`src/rtl/decoder_strobe.sv`:
```
// Sequential SEL_W-to-2**SEL_W decoder: codes are queued in a small FIFO and
// replayed in order as registered one-hot strobes of HOLD cycles followed by GAP idle cycles.
module decoder_strobe #(
  parameter int SEL_W = 3,
  parameter int HOLD  = 4,
  parameter int GAP   = 1,
  parameter int DEPTH = 4
) (
  input  logic                  clk,
  input  logic                  reset,
  input  logic                  enable,
  input  logic                  in_valid,
  output logic                  in_ready,
  input  logic [SEL_W-1:0]      code,
  output logic [2**SEL_W-1:0]   out_onehot,
  output logic                  out_valid,
  output logic                  busy,
  output logic [1:0]            state_dbg
);

  localparam int OUT_W   = 2**SEL_W;
  localparam int CNT_MAX = (HOLD > GAP) ? HOLD : GAP;
  localparam int CNT_W   = $clog2(CNT_MAX + 1);
  localparam int PTR_W   = $clog2(DEPTH);

  localparam logic [CNT_W-1:0] HOLD_LD = CNT_W'(HOLD - 1);
  localparam logic [CNT_W-1:0] GAP_LD  = CNT_W'((GAP > 0) ? (GAP - 1) : 0);
  localparam logic [PTR_W:0]   FULL_CNT = (PTR_W+1)'(DEPTH);

  localparam logic [1:0] S_IDLE   = 2'd0;
  localparam logic [1:0] S_STROBE = 2'd1;
  localparam logic [1:0] S_GAP    = 2'd2;

  // Handshake: a code transfers on a rising edge where in_valid && in_ready;
  // the source keeps code stable while in_valid is high and in_ready is low.

  logic [SEL_W-1:0] mem [DEPTH];
  logic [PTR_W-1:0] wr_ptr;
  logic [PTR_W-1:0] rd_ptr;
  logic [PTR_W:0]   count;
  logic             full;
  logic             empty;
  logic             push;
  logic             pop;
  logic [SEL_W-1:0] head;
  logic [OUT_W-1:0] head_onehot;

  logic [1:0]       state;
  logic [1:0]       state_n;
  logic [CNT_W-1:0] cnt;
  logic [CNT_W-1:0] cnt_n;
  logic [OUT_W-1:0] onehot_q;
  logic [OUT_W-1:0] onehot_n;

  assign full        = (count == FULL_CNT);
  assign empty       = (count == '0);
  assign in_ready    = !full && enable && !reset;
  assign push        = in_valid && in_ready;
  assign head        = mem[rd_ptr];
  assign head_onehot = OUT_W'(1) << head;

  always_ff @(posedge clk) begin
    if (push) begin
      mem[wr_ptr] <= code;
    end
  end

  always_ff @(posedge clk) begin
    if (reset) begin
      wr_ptr <= '0;
      rd_ptr <= '0;
      count  <= '0;
    end else begin
      if (push) begin
        wr_ptr <= wr_ptr + PTR_W'(1);
      end
      if (pop) begin
        rd_ptr <= rd_ptr + PTR_W'(1);
      end
      case ({push, pop})
        2'b10:   count <= count + (PTR_W+1)'(1);
        2'b01:   count <= count - (PTR_W+1)'(1);
        default: count <= count;
      endcase
    end
  end

  // With enable low nothing advances, so the remaining hold/gap count resumes later.
  always_comb begin
    pop      = 1'b0;
    state_n  = state;
    cnt_n    = cnt;
    onehot_n = onehot_q;
    if (enable) begin
      case (state)
        S_IDLE: begin
          if (!empty) begin
            pop      = 1'b1;
            onehot_n = head_onehot;
            cnt_n    = HOLD_LD;
            state_n  = S_STROBE;
          end
        end
        S_STROBE: begin
          if (cnt != '0) begin
            cnt_n = cnt - CNT_W'(1);
          end else if (GAP > 0) begin
            onehot_n = '0;
            cnt_n    = GAP_LD;
            state_n  = S_GAP;
          end else if (!empty) begin
            pop      = 1'b1;
            onehot_n = head_onehot;
            cnt_n    = HOLD_LD;
          end else begin
            onehot_n = '0;
            state_n  = S_IDLE;
          end
        end
        S_GAP: begin
          if (cnt != '0) begin
            cnt_n = cnt - CNT_W'(1);
          end else if (!empty) begin
            pop      = 1'b1;
            onehot_n = head_onehot;
            cnt_n    = HOLD_LD;
            state_n  = S_STROBE;
          end else begin
            state_n = S_IDLE;
          end
        end
        default: begin
          onehot_n = '0;
          cnt_n    = '0;
          state_n  = S_IDLE;
        end
      endcase
    end
  end

  always_ff @(posedge clk) begin
    if (reset) begin
      state    <= S_IDLE;
      cnt      <= '0;
      onehot_q <= '0;
    end else begin
      state    <= state_n;
      cnt      <= cnt_n;
      onehot_q <= onehot_n;
    end
  end

  assign out_onehot = enable ? onehot_q : '0;
  assign out_valid  = |out_onehot;
  assign busy       = (state != S_IDLE) || !empty;
  assign state_dbg  = state;

endmodule

```
`config.mk`:
```
export PLATFORM = ihp-sg13g2
export DESIGN_NAME = decoder_strobe
export DESIGN_NICKNAME = d
export VERILOG_FILES = /design/src/rtl/decoder_strobe.sv
export SDC_FILE = /design/constraint.sdc
export NUM_CORES = 1
export LEC_CHECK = 0
export ABC_AREA = 1
export BUFFER_PORTS_ARGS = -buffer_cell sg13g2_buf_4
export CAP_MARGIN = 20
export CORE_MARGIN = 20
export CORE_UTILIZATION = 50
export CTS_CLUSTER_SIZE = 4
export DETAILED_ROUTE_END_ITERATION = 16
export HOLD_SLACK_MARGIN = 0.08
export PLACE_DENSITY = 0.81
export REMOVE_ABC_BUFFERS = 1
export SETUP_SLACK_MARGIN = 0.15
export SLEW_MARGIN = 25
export SYNTH_ARGS = -nofsm -noshare
export SYNTH_HDL_FRONTEND = slang
export SYNTH_SLANG_ARGS = --single-unit
```
`constraint.sdc`:
```
create_clock -name clk -period 1.04 [get_ports clk]
set_input_delay 0.156 -clock clk [delete_from_list [all_inputs] [get_ports clk]]
set_output_delay 0.156 -clock clk [all_outputs]
set_load 0.1 [all_outputs]
```
Yosys cells after proc, flatten, opt, wreduce, memory -nomap -nowiden
Memory sizes are Yosys's and may differ from the RTL's. A register that Yosys moved wholly into a read port is not among the register bits.
Cells that the tools add are included.

storage, ports and cells
  bits in registers = 20
  memory bits (writable) = 12
  output and inout port bits = 13
  memories kept = 1

memory list
  memory  depth  width  rd ports  clocked after memory_dff  wr ports  line  source
  mem     4      3      1         1                         1         37    logic [SEL_W-1:0] mem [DEPTH];

operators by class
  add/subtract/negate cells = 5
  equality and inequality tests = 8
  shifts and indexed selects = 1
  muxes and demuxes = 23
  reduce and logical (&&, ||, !) cells = 15

operators with widths
  operator               count
  $mux W8                4
  $pmux W8 S3            1
  $mux W2                5
  $mux W3                3
  $pmux W3 S3            1
  $reduce_or A8 Y1       1
  $shl A1 B3 Y8 const A  1
  $mux W1                6
  $ne A2 B2 Y1 const B   3
  $pmux W2 S3            1
  $pmux W3 S2            1
  $sub A3 B1 Y3 const B  2
  $add A2 B1 Y2 const B  2
  $eq A2 B1 Y1 const B   2
  $eq A2 B2 Y1 const B   2
  $reduce_and A4 Y1      1
  $reduce_bool A2 Y1     2
  $add A3 B1 Y3 const B  1
  $eq A3 B3 Y1 const B   1
  $logic_and A1 B1 Y1    3
  $logic_not A1 Y1       3
  $logic_not A3 Y1       1
  $reduce_and A3 Y1      1
  $reduce_bool A3 Y1     1
  3 further kinds        3

Depth between registers and ports, before layout
Gate-level depths: netlist of the first run.

  depth after elaboration = 7
  gate-level depth with buffers = 8
  mapped depth without buffers = 8

Worst setup path before layout of the first run
OpenSTA, ideal clock, no wires.

  path kind = input port to output port
  from = input port enable
  to = output port out_valid
  data arrival time = 1.616 ns
  required time = 0.884 ns
  slack = -0.732 ns
  cell stages on the path = 5
  path buffers = 1
  path through = buf_1 -> nand2_1 -> inv_1 -> nor3_1 -> nand4_1

on the way
  longest elaborated chain between the ends = 2

ends and longest elaborated chain
  what                     line  source
  start, declared          11    input logic enable,
  $mux W8                  153   assign out_onehot = enable ? onehot_q : '0;
  named net out_onehot[2]  15    output logic [2**SEL_W-1:0] out_onehot,
  $reduce_or A8 Y1         154   assign out_valid = |out_onehot;
  end, declared            16    output logic out_valid,

The timed path passes the listed nets, and every way through them passes these cells.

Final worst setup path of the first run
  from = register onehot_q[5]
  to = output port out_valid

on the way
  longest elaborated chain between the ends = 2

ends and longest elaborated chain
  what                    line  source
  start, declared         52    logic [OUT_W-1:0] onehot_q;
  start signal, assigned  149   onehot_q <= onehot_n;
  $mux W8                 153
  $reduce_or A8 Y1        154

Every way passes these cells.

==> impl_metrics.csv, run 1 <==
group,metric,value,unit
floorplan,rows,20,
cts,postCtsHoldBufs,0,
cts,cts_buffer_depth,2,
global_route,global_route.usage.total,6.22,%
synth,synth_compound_area_share,13.7,%
routing,drc,0,
synth,yosys_warnings,1,
flow_run,maxCapViolCount,0,
floorplan,pin_count,20,
routing,dr_wl_metal4,465,um
pwr,p_leak,0.120,uW
sta,post-route-min-period,1090,ps
synth,syn_area,3220,sq um
sta,relSlewSlack,91.9,%
floorplan,taps,0,
layout,final_nets,356,
layout,regArea,1690,sq um
pwr,irDropWorstVdd,8170,uV
setup_path,cp_slowest_cell,"dfrbpq_1",
routing,wl_metal3,2750,um
sta,finalSetupViolations,3,
routing,drt-metal2-wl,4130,um
synth,synthCells,228,
setup_path,cpPeakStageDelay,200,ps
floorplan,dieArea,14500,sq um
floorplan,initial_utilization,53.5,%
setup_path,path_class,"flop to output pin",
placement,hpwl,4150,um
sta,holdWs,160,ps
setup_path,cp_max_fo,2,
cts,clk_latency,220,ps
status,violations,"setup timing",
synth,synth_area_per_cell,14.1,sq um
setup_path,reg2reg_depth,9,
routing,final_antenna_net_count,0,
sta,finalCritPeriodShare,105,%
worst_hold_path,hold_path_class,"primary input to flop",
routing,drt_first_pass_iters,4,
layout,fin_util,80.3,%
layout,n_antenna_cell,0,
sta,fmax,918,MHz
sta,rsz0062_at_grt,"yes",
sta,skew,3.97,ps
setup_path,critPathTopFamily,"simple AND/OR/NAND/NOR gates",
setup_path,start_kind,"flop",
placement,place_inst,296,
routing,avgRoutedWirePerCell,20.8,um
routing,routed_wl,7340,um
setup_path,end_kind,"output pin",
layout,syn_to_final_growth,50.1,%
cts,cts-root-buf,"buf_4",
setup_path,cp_data_required_time,880,ps
routing,num_vias,1905,
sta,drv_slew,0,
cts,path_clk_slew,40,ps
global_route,grt_pass1_vias,1729,
global_route,grt_pass1_wl,9770,um
sta,worst_slew_pin_slew,202,ps
sta,hold_viol_final,0,
status,outcome,"finished with violations",
setup_path,crit_chain,"nand2_1, inv_1, nor2_2, nand4_1, buf_8",
synth,synth_xor_area_share,0.901,%
sta,final.setup.worst_slack,-49.6,ps
cts,cts.sinks,34,
floorplan,core,6020,sq um
routing,drtIter0Drc,102,
synth,ys_seq_area_share,51.7,%
cts,cts_tree,"done",
global_route,antenna_found_initial,0,
floorplan,die_h,120,um
placement,place.gp.congestion,0.471,
setup_path,arrival,930,ps
global_route,grt_max_degree,9,
cts,cts_buffers,9,
layout,drive_above_1_share,38.2,%
routing,via_per_inst,5.40,
floorplan,dieWidth,120,um
synth,ys_seq_elements,34,
synth,synth_comb_area_leader,"simple AND/OR/NAND/NOR gates",
worst_hold_path,hold_depth,3,
cts,htreeDepth,3,
setup_path,cp.depth,5,
global_route,grt.overflow.total,0,
synth,synthDistinctLibCells,21,
layout,fillCellCount,217,
synth,synth_simple_gate_area_share,26.0,%
setup_path,cp_num_buf_inv,2,
placement,port-buffer-count,19,
pwr,cellPowerDensity,1170,nW/um^2
layout,multi_input_area,1520,sq um
layout,fin_cells,353,
sta,drv_fanout,0,
synth,synthMuxAreaShare,0,%
## worst reg2reg max path, stage by stage, from the launching register on
cell and delay [ps]:
dfrbpq_2 200, nor2_2 110, nand2_2 100, nor2_2 100, buf_1 90, buf_1 80
buf_1 70, buf_1 80, nor3_2 40, nor3_2 70
## worst paths after layout
path	start	to	slack, ps
worst max-delay path	onehot_q[5]	out_valid	-50
worst min-delay path	code[0]	mem[1][0]	160
worst max register to register	count[1]	cnt[2]	-30
worst min register to register	mem[3][2]	mem[3][2]	290
## registers in the layout, summed over array words and instances (netlist names), named ones only
register,cells
cnt,3
count,3
mem,12
onehot_q,8
rd_ptr,2
state_dbg,2
wr_ptr,2
## metal layers
layer   up-vias  part of all wire [%]  global-route usage, %
Metal1      969                     -                      -
Metal2      865                    56                   16.8
Metal3       71                    37                   9.07
Metal4        0                   6.3                      0
Metal5        -                     0                      0
## placed cells by master (no fill, tap or decap), types with 3 or more instances in the layout
cell / Yosys / routed
buf_1: 2 / 41
tiehi: 1 / 34
inv_1: 37 / 29
nand2_2: 5 / 28
nand2_1: 48 / 25
o21ai_1: 25 / 25
buf_4: 1 / 23
dfrbpq_1: 34 / 21
a21oi_1: 22 / 14
nor2_2: 4 / 13
dfrbpq_2: 0 / 13
buf_2: 0 / 13
inv_2: 0 / 11
nand3_1: 11 / 11
a21oi_2: 1 / 9
buf_8: 0 / 9
nor3_2: 0 / 7
nor2_1: 15 / 6
nor2b_1: 6 / 5
inv_4: 1 / 4
nand4_1: 3 / 3
buf_16: 0 / 3
## area by class of cell
| cell class | count | share of cell area, % |
|---|---|---|
| clock inverters | 6 | 0.675 |
| flip-flops and latches | 34 | 34.9 |
| inverters | 38 | 5.14 |
| clock buffers | 9 | 2.70 |
| multi-input cells | 152 | 31.4 |
| tie cells | 34 | 5.10 |
| repair buffers | 80 | 20.0 |
## cell families (layout without fill, tap and decap cells)
logic type | after synthesis | count (layout)
compound gates | 48 | 48
buf+inv | 41 | 133
flops | 34 | 34
other cells | 1 | 34
xor+xnor | 2 | 2
simple gates | 102 | 102
## cells in the mapped netlist
library cell	number	area (sq um)
o21ai_1	25	227
a21oi_2	1	14.5
nand4_1	3	32.7
nor2_1	15	109
nor2b_1	6	54.4
nand2b_1	2	18.1
nand3_1	11	99.8
tiehi	1	7.26
nor2_2	4	43.5
xor2_1	1	14.5
dfrbpq_1	34	1670
nor2b_2	1	12.7
nor3_1	7	63.5
nand2_2	5	54.4
buf_4	1	14.5
inv_4	1	10.9
nand2_1	48	348
inv_1	37	201
buf_1	2	14.5
xnor2_1	1	14.5
a21oi_1	22	200
## where the power goes
| group | total, uW | internal [uW] | switching [uW] |
|---|---|---|---|
| Sequential | 2350 | 2210 | 148 |
| Clock | 665 | 334 | 330 |
| Combinational | 2640 | 1130 | 1510 |
| Total | 5660 | 3670 | 1990 |
## repair_timing
item                                    4_1_cts  5_1_grt
setup buffers                                30       12
pin swaps                                    19       21
endpoints found under the setup margin       33       46
gates resized for setup                      68       39
## through the flow
stage	instance area, sq um	worst slack (ps)	TNS [ps]	power, uW
global route	4840	-111	-473	5890
detailed placement	3870	-18.1	-56.5	3940
floorplan	3430	-601	-3960	3430
finish	4840	-49.6	-75.7	5660
CTS	4550	-42.1	-42.1	5210
global placement	3870	-24.2	-42.2	3900
Power figures use the tool's default switching activity.
==> run 2: changes to the inputs <==
HOLD_SLACK_MARGIN = unset   (was 0.08)
SKIP_CTS_REPAIR_TIMING = 1   (was unset)
==> run 2 against run 1 <==
Net effect: the run still ends with setup timing unresolved; critical path type unchanged; global-route usage fell by 0.79 points; critical endpoint unchanged; wire length fell by 22%; hold slack got worse by 2.2 ps; via count fell by 13%; register-to-register slack barely moved; critical path depth did not move; sequential cell count did not move; fmax rose by 0.29%; first-iteration DRC count fell by 56%; die area did not move; non-clock buffer count fell by 23.
==> impl_metrics.csv, run 2 (synthesis results as in run 1) <==
group,metric,value,unit
sta,drv_fanout,0,
sta,drv_slew,0,
layout,n_antenna_cell,0,
routing,drc,0,
routing,avgRoutedWirePerCell,17.5,um
floorplan,core,6020,sq um
placement,place.gp.congestion,0.471,
floorplan,dieArea,14500,sq um
placement,hpwl,4150,um
flow_run,maxCapViolCount,0,
routing,routed_wl,5760,um
floorplan,dieWidth,120,um
layout,regMostFlops,"mem",
cts,clk_latency,220,ps
setup_path,reg2reg_depth,8,
sta,holdWs,158,ps
layout,layout_common_cells,"inv_1, tiehi, nand2_1",
floorplan,die_h,120,um
layout,design_area,4440,sq um
cts,cts_buffer_depth,2,
sta,final.setup.worst_slack,-46.4,ps
layout,fillCellCount,289,
pwr,irDropWorstVdd,6540,uV
routing,via_per_inst,5.02,
routing,num_vias,1657,
sta,hold_viol_final,0,
setup_path,cp_max_fo,2,
setup_path,start_kind,"flop",
placement,dpl-instance-area,3870,sq um
status,violations,"setup timing",
pwr,p_leak,0.127,uW
global_route,grt_pass1_wl,8470,um
layout,top_regs,"mem: 12 flops, onehot_q: 8 flops",
layout,final_nets,333,
floorplan,initial_utilization,53.5,%
global_route,grt_max_degree,9,
routing,drt_first_pass_iters,4,
status,outcome,"finished with violations",
cts,cts_tree,"done",
layout,syn_to_final_growth,37.7,%
routing,final_antenna_net_count,0,
setup_path,cp_data_required_time,880,ps
sta,relSlewSlack,92.6,%
pwr,cellPowerDensity,1140,nW/um^2
global_route,global_route.usage.total,5.43,%
floorplan,pin_count,20,
sta,post-route-min-period,1090,ps
sta,rsz0062_at_grt,"yes",
sta,worst_slew_pin_slew,186,ps
floorplan,rows,20,
global_route,antenna_found_initial,0,
sta,skew,3.76,ps
sta,fin_tns_setup,-85.5,ps
worst_hold_path,hold_depth,3,
setup_path,rrSetupSlack,-20,ps
layout,drive_above_1_share,32.1,%
layout,largest_reg_flops,12,
setup_path,arrival,930,ps
cts,htreeDepth,3,
placement,pre_cts_ws,-18.1,ps
cts,path_clk_slew,40,ps
sta,finalSetupViolations,4,
cts,cts_buffers,9,
layout,regArea,1680,sq um
worst_hold_path,hold_path_class,"primary input to flop",
sta,finalCritPeriodShare,104,%
sta,fmax,920,MHz
setup_path,end_kind,"output pin",
routing,drtIter0Drc,45,
global_route,grt.overflow.total,0,
global_route,grt_pass1_vias,1570,
layout,multi_input_area,1460,sq um
floorplan,taps,0,
setup_path,path_class,"flop to output pin",
cts,cts-root-buf,"buf_4",
placement,port-buffer-count,19,
cts,cts.sinks,34,
-- run 2: changes by cell type in the layout (fill, tap and decap cells not counted), moves of 4 or more --
cell / previous run / this run
inv_1: 29 / 34
nand2_1: 25 / 32
dfrbpq_2: 13 / 9
buf_1: 41 / 24
dfrbpq_1: 21 / 25
nand2_2: 28 / 21
-- run 2: metal layers --
metal,global-route usage (%),up-vias,part of all wire [%],wire length (um)
Metal3,8.29,26,39,2260
Metal2,14.2,710,59,3390
Metal5,0,-,0,0
Metal1,-,921,-,-
Metal4,0,0,1.9,110
-- run 2: path summary, 6_finish.rpt --
check | startpoint | endpoint
worst max-delay path | onehot_q[0] | out_valid
worst min-delay path | code[0] | mem[1][0]
worst max register to register | count[1] | mem[3][0]
worst min register to register | mem[3][2] | mem[3][2]
-- run 2: worst max-delay path, stage by stage, from the launching register on --
cell,delay [ps]
dfrbpq_2,190
nand2_2,40
inv_2,30
nor3_2,110
nand4_1,180
buf_8,150
-- run 2: metrics by stage --
stage / util (%) / instances / total power [uW]
after floorplan: - / 258 / 3430
after global placement: 64.2 / 296 / 3900
after detailed placement: 64.2 / 296 / 3940
after CTS: 66.9 / 311 / 4600
after global routing: 73.6 / 330 / 5310
final: 73.6 / 330 / 5060
-- run 2: power by group --
part	switching [uW]	total [uW]	internal, uW
clock	327	662	334
sequential	154	2360	2200
combinational	1250	2040	793
-- run 2: area by class of cell --
class,instances,share of cell area (%)
Sequential cell,34,37.9
Tie cell,34,5.56
Clock inverter,6,0.736
Clock buffer,9,2.94
Inverter,38,5.24
Multi-Input combinational cell,152,32.8
Timing Repair Buffer,57,14.8
